### src/rtl/serial_adder_pkg.sv
// Shared constants for the bit-serial adder: controller state encoding and default width.
package serial_adder_pkg;

    typedef enum logic [1:0] {
        S_IDLE = 2'd0,
        S_RUN  = 2'd1,
        S_DONE = 2'd2
    } state_t;

    localparam int DEFAULT_WIDTH = 8;

endpackage

### src/rtl/fulladder.sv
// One-bit full adder; the single bit-slice reused on every cycle of a serial add.
module fulladder (
    output logic sum,
    output logic c_out,
    input  logic a,
    input  logic b,
    input  logic c_in
);

    assign sum   = a ^ b ^ c_in;
    assign c_out = (a & b) | (a & c_in) | (b & c_in);

endmodule

### src/rtl/serial_adder_ctrl.sv
// Bit-serial adder controller: one fulladder, LSB first, start/busy/done handshake.
// Define SERIAL_ADDER_SUB_EN to let the sub input select a - b (c_out=1 means no borrow).
module serial_adder_ctrl
    import serial_adder_pkg::*;
#(
    parameter int WIDTH = DEFAULT_WIDTH
) (
    input  logic             clk,
    input  logic             rst,
    input  logic             start,
    input  logic [WIDTH-1:0] a_in,
    input  logic [WIDTH-1:0] b_in,
    input  logic             c_in,
    input  logic             sub,
    output logic             busy,
    output logic             done,
    output logic [WIDTH-1:0] sum_out,
    output logic             c_out
);

    localparam int CNT_W = (WIDTH > 1) ? $clog2(WIDTH) : 1;
    localparam logic [CNT_W-1:0] CNT_LAST = CNT_W'(WIDTH - 1);

    state_t           state_q, state_d;
    logic [WIDTH-1:0] a_sh_q, a_sh_d;
    logic [WIDTH-1:0] b_sh_q, b_sh_d;
    logic [WIDTH-1:0] sum_sh_q, sum_sh_d;
    logic [WIDTH-1:0] sum_out_q, sum_out_d;
    logic             carry_q, carry_d;
    logic             c_out_q, c_out_d;
    logic [CNT_W-1:0] cnt_q, cnt_d;

    logic [WIDTH-1:0] b_load;
    logic             carry_load;
    logic             fa_sum;
    logic             fa_cout;
    logic             unused_ok;

`ifdef SERIAL_ADDER_SUB_EN
    // Subtraction as a + ~b + 1; the forced carry-in replaces c_in.
    assign b_load     = sub ? ~b_in : b_in;
    assign carry_load = sub ? 1'b1  : c_in;
    assign unused_ok  = sum_sh_q[0];
`else
    assign b_load     = b_in;
    assign carry_load = c_in;
    assign unused_ok  = ^{sum_sh_q[0], sub};
`endif

    fulladder u_fa (
        .sum  (fa_sum),
        .c_out(fa_cout),
        .a    (a_sh_q[0]),
        .b    (b_sh_q[0]),
        .c_in (carry_q)
    );

    always_comb begin
        // NOTE: every _d gets its hold value first so no path through the case infers a latch.
        state_d   = state_q;
        a_sh_d    = a_sh_q;
        b_sh_d    = b_sh_q;
        sum_sh_d  = sum_sh_q;
        sum_out_d = sum_out_q;
        carry_d   = carry_q;
        c_out_d   = c_out_q;
        cnt_d     = cnt_q;

        case (state_q)
            S_IDLE: begin
                if (start) begin
                    a_sh_d  = a_in;
                    b_sh_d  = b_load;
                    carry_d = carry_load;
                    cnt_d   = '0;
                    state_d = S_RUN;
                end
            end
            S_RUN: begin
                a_sh_d   = {1'b0, a_sh_q[WIDTH-1:1]};
                b_sh_d   = {1'b0, b_sh_q[WIDTH-1:1]};
                sum_sh_d = {fa_sum, sum_sh_q[WIDTH-1:1]};
                carry_d  = fa_cout;
                cnt_d    = cnt_q + CNT_W'(1);
                // Outputs are loaded only with the completed word, never a partial one.
                if (cnt_q == CNT_LAST) begin
                    sum_out_d = {fa_sum, sum_sh_q[WIDTH-1:1]};
                    c_out_d   = fa_cout;
                    state_d   = S_DONE;
                end
            end
            S_DONE:  state_d = S_IDLE;
            default: state_d = S_IDLE;
        endcase
    end

    // NOTE: state flops use non-blocking assignments so every flop samples pre-edge values.
    always_ff @(posedge clk or posedge rst) begin
        if (rst) begin
            state_q   <= S_IDLE;
            a_sh_q    <= '0;
            b_sh_q    <= '0;
            sum_sh_q  <= '0;
            sum_out_q <= '0;
            carry_q   <= 1'b0;
            c_out_q   <= 1'b0;
            cnt_q     <= '0;
        end else begin
            state_q   <= state_d;
            a_sh_q    <= a_sh_d;
            b_sh_q    <= b_sh_d;
            sum_sh_q  <= sum_sh_d;
            sum_out_q <= sum_out_d;
            carry_q   <= carry_d;
            c_out_q   <= c_out_d;
            cnt_q     <= cnt_d;
        end
    end

    assign busy    = (state_q == S_RUN);
    assign done    = (state_q == S_DONE);
    assign sum_out = sum_out_q;
    assign c_out   = c_out_q;

endmodule

### config.mk
export PLATFORM = asap7
export DESIGN_NAME = serial_adder_ctrl
export DESIGN_NICKNAME = d
export VERILOG_FILES = /design/src/rtl/serial_adder_pkg.sv /design/src/rtl/fulladder.sv /design/src/rtl/serial_adder_ctrl.sv
export SDC_FILE = /design/constraint.sdc
export NUM_CORES = 1
export LEC_CHECK = 0
export BUFFER_PORTS_ARGS = -buffer_cell BUFx2_ASAP7_75t_R
export CELL_PAD_IN_SITES_DETAIL_PLACEMENT = 0
export CELL_PAD_IN_SITES_GLOBAL_PLACEMENT = 1
export CORE_MARGIN = 1.2
export CORE_UTILIZATION = 45
export CORNER = TC
export CTS_CLUSTER_DIAMETER = 25
export DETAILED_ROUTE_END_ITERATION = 8
export PLACE_DENSITY_LB_ADDON = 0.1
export SLEW_MARGIN = 15
export SYNTH_ARGS = -nofsm -noshare
export SYNTH_HDL_FRONTEND = slang
export SYNTH_HIERARCHICAL = 1
export SYNTH_MINIMUM_KEEP_SIZE = 0
export SYNTH_SLANG_ARGS = --single-unit
export TNS_END_PERCENT = 10
### constraint.sdc
# times in ps, capacitances in fF
create_clock -name clk -period 440 [get_ports clk]
set_input_delay 22 -clock clk [delete_from_list [all_inputs] [get_ports clk]]
set_output_delay 22 -clock clk [all_outputs]
set_load 1 [all_outputs]
==> metrics.yaml, run 1 <==
run_status:
  status: "finished, final reports clean"
synthesis:
  synth-main-ff-cell: "DFFASRHQNx1"
  synth_top_cell_by_area: "DFFASRHQNx1"
  synth_comb_area_leader: "compound AO/OA/AOI/OAI gates"
  ys_seq_area_share_pct: 51.6
  synth-seq-cells: 38
  synth-compound-area-share_pct: 23.4
  async_reset_ff_share_pct: 100
  synthXorXnorAreaFrac_pct: 0
  syn_avg_cell_area_um2: 0.148
  synth_top_area_share_pct: 51.6
  synth_cell_type_count: 25
  syn_inst: 189
  ys_top_cells_by_area: "DFFASRHQNx1 52%, AOI21x1 11%, OA211x2 5.8%, INVx1 5.0%, OR3x1 4.4%"
  ys_warn_count: 33
  synthTopCellsByCount: "38 x DFFASRHQNx1, 32 x INVx1, 27 x AOI21x1, 14 x OA211x2, 14 x OR3x1"
  synthesis.area_um2: 27.9
  yosys.area_share.adder_pct: 0.731
  synth.most_common_cell: "DFFASRHQNx1"
  synthSimpleGateAreaFrac_pct: 13.9
cells_and_area:
  drive_gt1_share_pct: 34.0
  finish.instance_area_um2: 34.2
  utilization_pct: 57.9
  layout.nets: 289
  antenna_cells: 0
  n_fill_cell: 348
  area_growth_pct: 22.6
clocking:
  cts_setup_buffers: 0
  post_cts_resized: 0
  cts_num_sinks: 38
  hold_buffers: 0
  htreeDepth: 2
  cts_tree: "done"
  clkLatencyLatePin_ps: 53
  path_clk_slew_ps: 35
  cts_buffer_depth: 2
  cts_buffers: 5
  cts_root_buf: "BUFx2"
global_route:
  grt.overflow.total: 0
  gr-usage-m3_pct: 11.2
  grt_use_m2_pct: 12.9
  grt_start_max_net_pins: 39
  grt_pass1_vias: 1808
  top_usage_layer: "M2"
  grt_usage_pct: 5.82
  grtUsagem4_pct: 1.97
  grt_first_pass_wirelength_um: 817
floorplanning:
  fp.dieH_um: 10.3
  die_area_um2: 106
  start_util_pct: 47.2
  row_count: 28
  boundaryPins: 32
  core_area_um2: 59.2
  chipWidth_um: 10.3
routing:
  drt_pre_antenna_iters: 3
  vias_per_cell: 5.94
  num_vias: 1925
  wl_um: 494
  routedWlPerCell_um: 1.52
  drc_errors: 0
  drtIter0Drc: 36
  ant_nets: 0
power_and_ir_drop:
  power.leakage_uw: 0.0210
  ir_drop_uv: 2980
  p_per_area_nw_per_um2: 15600
sta:
  slew_headroom_pct: 43.1
  setup_violations: 0
  fmax_mhz: 3160
  worstMarginPinSlew_ps: 182
  whs_ps: 2.06
  hold_viol_final: 0
  min_period_over_period_pct: 72.0
  final.setup.tns_ps: 0
  finClkSkew_ps: 4.25
  rsz0062_at_grt: "false"
  period_needed_ps: 317
  drv_slew: 0
worst_setup_path:
  worst_path_max_delay_cell: "DFFASRHQNx1"
  r2r-start: "state_q[0]"
  critPathBufInv: 4
  startpoint_type: "flop"
  worstPathArrival_ps: 295
  required_ps: 418
  max_stage_delay_ps: 60
  r2r_end: "cnt_q[1]"
  r2r_slack_ps: 143
  crit_fanout: 21
  critPathCaptureType: "output port"
  cp_top_family: "buffers and inverters"
  crit_type: "flop to output port"
  path_cells: "BUFx3 -> INVx2 -> NAND2x2 -> INVx4 -> BUFx2"
  reg2reg_depth: 5
place:
  dpl_cell_area_um2: 32.6
  gp_congestion: 0.528
  io_buffers: 30
  dp_hpwl_um: 330
hold_path:
  hold_class: "primary input to async pin"
flow_run:
  drv_cap: 0
==> placed cells by master, fill, tap and decap left out, types with 2 or more instances in the layout <==
| cell | netlist | layout |
|---|---|---|
| AND2x2 | 9 | 9 |
| AND3x1 | 10 | 10 |
| AO21x1 | 8 | 8 |
| AOI21x1 | 27 | 27 |
| BUFx2 | 1 | 45 |
| BUFx3 | 4 | 3 |
| BUFx8 | 0 | 3 |
| DFFASRHQNx1 | 38 | 38 |
| INVx1 | 32 | 32 |
| INVx3 | 3 | 3 |
| NAND2x1 | 2 | 2 |
| NOR2x1 | 2 | 2 |
| OA211x2 | 14 | 14 |
| OA21x2 | 8 | 8 |
| OAI21x1 | 2 | 2 |
| OR2x2 | 2 | 2 |
| OR3x1 | 14 | 14 |
| OR4x1 | 2 | 2 |
| TIEHIx1 | 1 | 38 |
==> cells by family after synthesis <==
| family | after synthesis |
|---|---|
| simple gates | 43 |
| fa+ha+maj | 1 |
| compound gates | 59 |
| flops | 38 |
| other cells | 1 |
| buf+inv | 47 |
==> flip-flops by register name, indices dropped and copies added, names as in the netlist <==
register / count
cnt_q: 3
sum_out: 8
state_q: 2
b_sh_q: 8
carry_q: 1
a_sh_q: 8
sum_sh_q: 7
c_out: 1
==> report_power, final <==
group	leakage [uW]	internal, uW	switching, uW	total [uW]
sequential	0.00677	173	38.7	211
clock	0.00106	34.3	33.5	67.8
combinational	0.0132	130	124	254
==> worst reg2reg max path: cells and delay by family (launching register included) <==
family,cells,stage delay [ps]
buffers and inverters,2,74
flip-flops,1,60
AO/OA/AOI/OAI,3,152
==> how the worst max path moves through the flow <==
stage	start	to	slack, ps	depth (start not counted)
after detailed placement	state_q[0]	cnt_q[1]	144	5
after global placement	state_q[0]	cnt_q[1]	143	5
after global routing	state_q[0]	busy	104	5
after CTS	state_q[0]	busy	122	5
final	state_q[0]	busy	123	5
after floorplan	state_q[1]	a_sh_q[0]	203	5
==> layer usage <==
layer	vias to the layer above	wire, um	part of all wire, %
M7	-	0	0
M5	0	21	4.3
M1	738	-	-
M6	0	0	0
M3	92	243	49
M2	1073	195	39
M4	22	33	6.7
==> final cells by class <==
type | count | area, um^2 | share of cell area [%]
repair buffers | 43 | 3.18 | 9.28
flip-flops and latches | 38 | 14.4 | 42.1
well taps | 56 | 1.63 | 4.77
clock buffers | 8 | 0.889 | 2.60
inverters | 38 | 1.87 | 5.45
tie cells | 38 | 1.66 | 4.85
multi-input cells | 103 | 10.6 | 31.0
==> metrics by stage <==
stage	std cells	total power (uW)	setup WS (ps)
floorplan	226	440	203
global placement	306	465	143
detailed placement	306	469	144
CTS	314	534	122
global route	324	555	104
finish	324	533	123
(Power assumes the default switching activity.)
==> run 2: changes to the inputs <==
--- a/config.mk
+++ b/config.mk
@@ -5,6 +5,7 @@
 export SDC_FILE = /design/constraint.sdc
 export NUM_CORES = 1
 export LEC_CHECK = 0
+export ABC_AREA = 1
 export BUFFER_PORTS_ARGS = -buffer_cell BUFx2_ASAP7_75t_R
 export CELL_PAD_IN_SITES_DETAIL_PLACEMENT = 0
 export CELL_PAD_IN_SITES_GLOBAL_PLACEMENT = 1
==> constraint.sdc (replaced) <==
# times in ps, capacitances in fF
create_clock -name clk -period 310 [get_ports clk]
set_input_delay 15.5 -clock clk [delete_from_list [all_inputs] [get_ports clk]]
set_output_delay 15.5 -clock clk [all_outputs]
set_load 1 [all_outputs]
==> run 2 against run 1 <==
  * First-iteration DRC count grew 31%
  * Clock-buffer cell count shrank 2
  * Design area grew 22%
  * Hold slack gained 4.9 ps
  * Largest cell class is now multi-input gates
  * Area after synthesis grew 19%
  * Non-clock buffer count grew 35
  * Worst setup slack lost 98 ps
  * Core utilization grew 0.45 points
==> metrics.yaml, run 2 <==
place:
  io_buffers: 30
  dpl_cell_area_um2: 38.4
  gp_congestion: 0.532
  dp_hpwl_um: 374
cells_and_area:
  finish.instance_area_um2: 41.6
  antenna_cells: 0
  multi_input_area_um2: 15.1
  final_common_cell: "BUFx2"
  final_cell_mix: "71 x BUFx2, 41 x NOR2x1, 38 x INVx1, 38 x DFFASRHQNx1, 38 x TIEHIx1"
  drive_gt1_share_pct: 26.5
  n_fill_cell: 419
  layout.nets: 365
  seqCellArea_um2: 14.4
  area_growth_pct: 25.6
global_route:
  grt_first_pass_wirelength_um: 949
  grt_usage_pct: 5.92
  grt_start_max_net_pins: 39
  grt_pass1_vias: 2147
  grt.overflow.total: 0
sta:
  fmax_mhz: 3510
  drv_slew: 0
  worstMarginPinSlew_ps: 129
  final.setup.tns_ps: 0
  setup_violations: 0
  min_period_over_period_pct: 91.8
  hold_viol_final: 0
  rsz0062_at_grt: "false"
  period_needed_ps: 285
  slew_headroom_pct: 59.7
  finClkSkew_ps: 6.43
power_and_ir_drop:
  ir_drop_uv: 4940
  p_per_area_nw_per_um2: 20200
  power.leakage_uw: 0.0251
clocking:
  hold_buffers: 36
  cts_buffers: 5
  cts_setup_buffers: 0
  cts_buffer_depth: 2
  htreeDepth: 2
  post_cts_resized: 0
  cts_root_buf: "BUFx2"
  path_clk_slew_ps: 38
  cts_num_sinks: 38
  cts_tree: "done"
  clkLatencyLatePin_ps: 54
synthesis:
  syn_avg_cell_area_um2: 0.141
  syn_inst: 235
  synth-seq-cells: 38
  synth_cell_type_count: 21
  ys_warn_count: 33
  synth_top_area_share_pct: 43.4
  synth.most_common_cell: "NOR2x1"
  synth-main-ff-cell: "DFFASRHQNx1"
  synthTopCellsByCount: "41 x NOR2x1, 38 x DFFASRHQNx1, 38 x INVx1, 33 x NAND2x1, 16 x AOI21x1"
  synth_top_cell_by_area: "DFFASRHQNx1"
  ys_seq_area_share_pct: 43.4
  async_reset_ff_share_pct: 100
  synthesis.area_um2: 33.2
  ys_top_cells_by_area: "DFFASRHQNx1 43%, NOR2x1 11%, NAND2x1 8.7%, NOR3x1 7.3%, AOI21x1 5.6%"
run_status:
  status: "finished, final reports clean"
worst_setup_path:
  path_cells: "INVx4 -> NOR2x1 -> BUFx3 -> BUFx2"
  startpoint: "state_q[1]"
  startpoint_type: "flop"
  worstPathArrival_ps: 269
  worst_path_max_delay_cell: "DFFASRHQNx1"
  r2r-start: "state_q[1]"
  critPathBufInv: 3
  critPathCaptureType: "output port"
  crit_type: "flop to output port"
  required_ps: 295
  max_stage_delay_ps: 94
  cp_top_family: "buffers and inverters"
  crit_fanout: 14
routing:
  ant_nets: 0
  wl_um: 556
  drtIter0Drc: 47
  num_vias: 2194
  routedWlPerCell_um: 1.37
  vias_per_cell: 5.42
  drc_errors: 0
  drt_pre_antenna_iters: 3
floorplanning:
  boundaryPins: 32
  die_area_um2: 121
  row_count: 31
  core_area_um2: 71.4
  chipWidth_um: 11.0
  start_util_pct: 46.4
  fp.dieH_um: 11.0
flow_run:
  drv_cap: 0
hold_path:
  hp-start: "start"
  hold_class: "primary input to flop"
## run 2: final cells by class
cell class	count	area share (%)
timing repair buffer	78	14.5
clock buffer	6	1.30
sequential	38	34.6
multi-input combinational	140	36.3
tie	38	3.99
clock inverter	1	0.175
tap	62	4.34
inverter	42	4.76
## run 2: final timing paths
check,cells after the start,to,slack (ps)
setup / recovery,4,busy,25
hold / removal,5,carry_q,7
hold reg to reg,3,sum_out[2],64
min in group asynchronous,4,sum_sh_q[1],12
setup reg to reg,5,carry_q,66
max in group asynchronous,4,a_sh_q[7],262
## run 2: cell families (layout without fill, tap and decap cells)
family	after synthesis	after routing	synth area share, %
compound gates	39	39	13.1
xor+xnor	1	1	0.484
fa+ha+maj	1	1	0.616
flops	38	38	43.4
buf+inv	56	127	10.8
other cells	1	38	0.132
simple gates	99	99	31.4
## run 2: routing by layer
metal  routed length [um]  share of wire [%]  track usage (%)  vias up
M7                      0                  0                0        -
M2                    231                 42             13.6     1217
M3                    266                 48             11.1       69
M1                      -                  -                -      887
M5                     27                4.9             2.38        0
M4                     31                5.6             1.97       21
M6                      0                  0                0        0
## run 2: tightest hold or removal path: stages
cell and delay (ps):
BUFx2 17, NAND2x1 10, OAI21x1 11, BUFx2 18
AOI21x1 9
## run 2: report_power, final
part	total, uW	internal (uW)	switching [uW]
Clock	77.1	28.6	48.5
Sequential	286	239	46.4
Combinational	477	187	290
Total	840	454	385
## run 2: per-stage QoR
step | cells | utilization, % | total power [uW] | setup WS [ps] | hold slack [ps]
4_1_cts | 405 | 58.3 | 847 | 24.7 | 4.89
3_5_place_dp | 362 | 53.8 | 762 | 73.5 | 39.0
2_1_floorplan | 272 | - | 710 | 84.7 | 19.8
6_report | 405 | 58.3 | 840 | 25.3 | 7.00
3_3_place_gp | 362 | 53.8 | 759 | 75.5 | 39.3
5_1_grt | 405 | 58.3 | 878 | 15.3 | 5.38
==> run 3: changes to the inputs <==
--- a/config.mk
+++ b/config.mk
@@ -14,11 +14,10 @@
 export CORNER = TC
 export CTS_CLUSTER_DIAMETER = 25
 export DETAILED_ROUTE_END_ITERATION = 8
+export HOLD_SLACK_MARGIN = 10.0
 export PLACE_DENSITY_LB_ADDON = 0.1
 export SLEW_MARGIN = 15
 export SYNTH_ARGS = -nofsm -noshare
 export SYNTH_HDL_FRONTEND = slang
-export SYNTH_HIERARCHICAL = 1
-export SYNTH_MINIMUM_KEEP_SIZE = 0
 export SYNTH_SLANG_ARGS = --single-unit
 export TNS_END_PERCENT = 10
==> constraint.sdc (replaced) <==
# times in ps, capacitances in fF
create_clock -name clk -period 310 [get_ports clk]
set_input_delay 62 -clock clk [delete_from_list [all_inputs] [get_ports clk]]
set_output_delay 62 -clock clk [all_outputs]
set_load 1 [all_outputs]
==> run 3 against run 2 <==
  * Clock power up 17%
  * Core utilization down 3.2 points
  * Design area down 6.2%
  * Die area down 0.35%
  * Flip-flop and latch count unchanged
  * Largest power group unchanged
  * Via count down 11%
  * Critical path depth down 1
  * Area after synthesis down 0.44%
  * Final cell count down 9.1%
  * Clock skew down 1.9 ps
  * Maximum frequency up 2.6%
  * Sequential share of layout area up 2.3 points
==> metrics.yaml, run 3 <==
power_and_ir_drop:
  switchingPower_uw: 381
  p_per_area_nw_per_um2: 21500
  ir_drop_uv: 4890
  clkPwrFrac_pct: 10.7
  internal_power_uw: 459
  power.leakage_uw: 0.0226
  swShare_pct: 45.4
  pwr-share-seq_pct: 34.1
  power_frac_comb_pct: 55.2
sta:
  hold_viol_final: 0
  slew_headroom_pct: 58.9
  min_period_over_period_pct: 89.5
  rsz0062_at_grt: "false"
  final.setup.tns_ps: 0
  period_needed_ps: 278
  fmax_mhz: 3600
  setup_violations: 0
  worstMarginPinSlew_ps: 131
  finClkSkew_ps: 4.56
  drv_slew: 0
cells_and_area:
  n_fill_cell: 415
  final_common_cell: "INVx1"
  antenna_cells: 0
  layout.nets: 328
  area_growth_pct: 18.4
  drive_gt1_share_pct: 18.0
  final_cell_mix: "41 x INVx1, 39 x NOR2x1, 38 x DFFASRHQNx1, 38 x TIEHIx1, 35 x BUFx2"
  finish.instance_area_um2: 39.1
synthesis:
  ys_top_cells_by_area: "DFFASRHQNx1 44%, NOR2x1 10%, NAND2x1 8.2%, NOR3x1 7.8%, AOI21x1 5.7%"
  synth.most_common_cell: "INVx1"
  ys_warn_count: 1
  synthesis.area_um2: 33.0
  synth-seq-cells: 38
  syn_inst: 235
  synth_top_area_share_pct: 43.6
  synth_cell_type_count: 23
  syn_avg_cell_area_um2: 0.140
  synth-main-ff-cell: "DFFASRHQNx1"
  ys_seq_area_share_pct: 43.6
  async_reset_ff_share_pct: 100
  synthTopCellsByCount: "41 x INVx1, 39 x NOR2x1, 38 x DFFASRHQNx1, 31 x NAND2x1"
  synth_top_cell_by_area: "DFFASRHQNx1"
place:
  dp_hpwl_um: 376
  io_buffers: 30
  gp_congestion: 0.536
  dpl_cell_area_um2: 38.3
floorplanning:
  chipWidth_um: 11.0
  core_area_um2: 71.0
  fp.dieH_um: 11.0
  die_area_um2: 120
  boundaryPins: 32
  start_util_pct: 46.5
  row_count: 31
hold_path:
  hold_class: "primary input to flop"
clocking:
  htreeDepth: 2
  cts_setup_buffers: 0
  hold_buffers: 0
  post_cts_resized: 0
  cts_buffers: 5
  clkLatencyLatePin_ps: 53
  cts_tree: "done"
  cts_buffer_depth: 2
  cts_root_buf: "BUFx2"
  path_clk_slew_ps: 35
  cts_num_sinks: 38
worst_setup_path:
  crit_fanout: 4
  r2r_slack_ps: 64
  crit_type: "flop to output port"
  critPathCaptureType: "output port"
  worstPathArrival_ps: 216
  required_ps: 248
  startpoint_type: "flop"
global_route:
  grt_start_max_net_pins: 39
  grt.overflow.total: 0
  grt_first_pass_wirelength_um: 873
  grt_pass1_vias: 1949
  grt_usage_pct: 5.61
routing:
  routed-wl-m3_um: 239
  ant_nets: 0
  detail_route.wirelength.m2_um: 227
  drt_pre_antenna_iters: 2
  wl_um: 519
  vias_per_cell: 5.32
  num_vias: 1956
  drtIter0Drc: 26
  drc_errors: 0
  routedWlPerCell_um: 1.41
  wl_m4_um: 26
run_status:
  status: "finished, final reports clean"
flow_run:
  drv_cap: 0
run 3: cell types whose count changed in the layout (fill, tap and decap cells not counted), moves of 2 or more:
cell	before	now
NOR2x1	41	39
INVx1	38	41
NAND2x1	33	31
NOR2x2	0	2
BUFx10	0	2
BUFx2	71	35
BUFx6f	3	1
INVx3	3	1
run 3: layout make-up:
class | count | area [um^2] | share of cell area (%)
tap | 62 | 1.81 | 4.63
inverter | 43 | 1.95 | 5.00
sequential | 38 | 14.4 | 36.9
clock buffer | 7 | 0.773 | 1.98
multi-input combinational | 139 | 15.3 | 39.1
tie | 38 | 1.66 | 4.25
timing repair buffer | 41 | 3.21 | 8.21
run 3: final timing paths:
kind	start	endpoint	cells after the start
setup / recovery	state_q[1]	busy	3
hold / removal	a_in[7]	a_sh_q[7]	3
setup reg to reg	state_q[1]	a_sh_q[3]	5
hold reg to reg	sum_out[1]	sum_out[1]	3
max in group asynchronous	rst	b_sh_q[4]	3
min in group asynchronous	rst	a_sh_q[2]	3
run 3: logic make-up (layout without fill, tap and decap cells):
family	count (synthesis)	in the layout	share of synthesized area [%]
AND/OR/NAND/NOR	99	99	32.3
buffers and inverters	57	91	9.98
AO/OA/AOI/OAI	38	38	12.9
flip-flops	38	38	43.6
adder cells (fa/ha/maj)	1	1	0.618
other	1	38	0.133
XOR/XNOR	1	1	0.486
run 3: power groups by stage:
stage | registers [uW] | logic (uW) | clock network (uW)
2_1_floorplan | 281 | 425 | 0
3_3_place_gp | 291 | 466 | 0
3_5_place_dp | 292 | 470 | 0
4_1_cts | 287 | 472 | 91.3
5_1_grt | 291 | 493 | 96.0
6_report | 286 | 464 | 90.2
run 3: worst max-delay path, cell delays in order (launching register included):
cell	delay [ps]
DFFASRHQNx1	93
NAND2x2	31
INVx1	16
BUFx2	22
run 3: through the flow:
| stage | setup slack [ps] | power [uW] | hold WS, ps | cells | utilization (%) |
|---|---|---|---|---|---|
| 6_report | 32.4 | 840 | 19.9 | 368 | 55.1 |
| 5_1_grt | 18.0 | 881 | 14.8 | 368 | 55.1 |
| 4_1_cts | 28.8 | 850 | 18.6 | 368 | 55.1 |
| 3_5_place_dp | 66.5 | 762 | 66.7 | 361 | 54.0 |
| 3_3_place_gp | 68.3 | 758 | 66.1 | 361 | 54.0 |
| 2_1_floorplan | 72.3 | 706 | 66.3 | 272 | - |
run 3: per-layer routing:
layer	global-route usage [%]	vias to the layer above	share of wire [%]
M1	-	812	-
M2	13.0	1055	44
M3	10.3	65	46
M4	1.85	24	5.0
M5	2.36	0	4.8
M6	0	0	0
M7	0	-	0
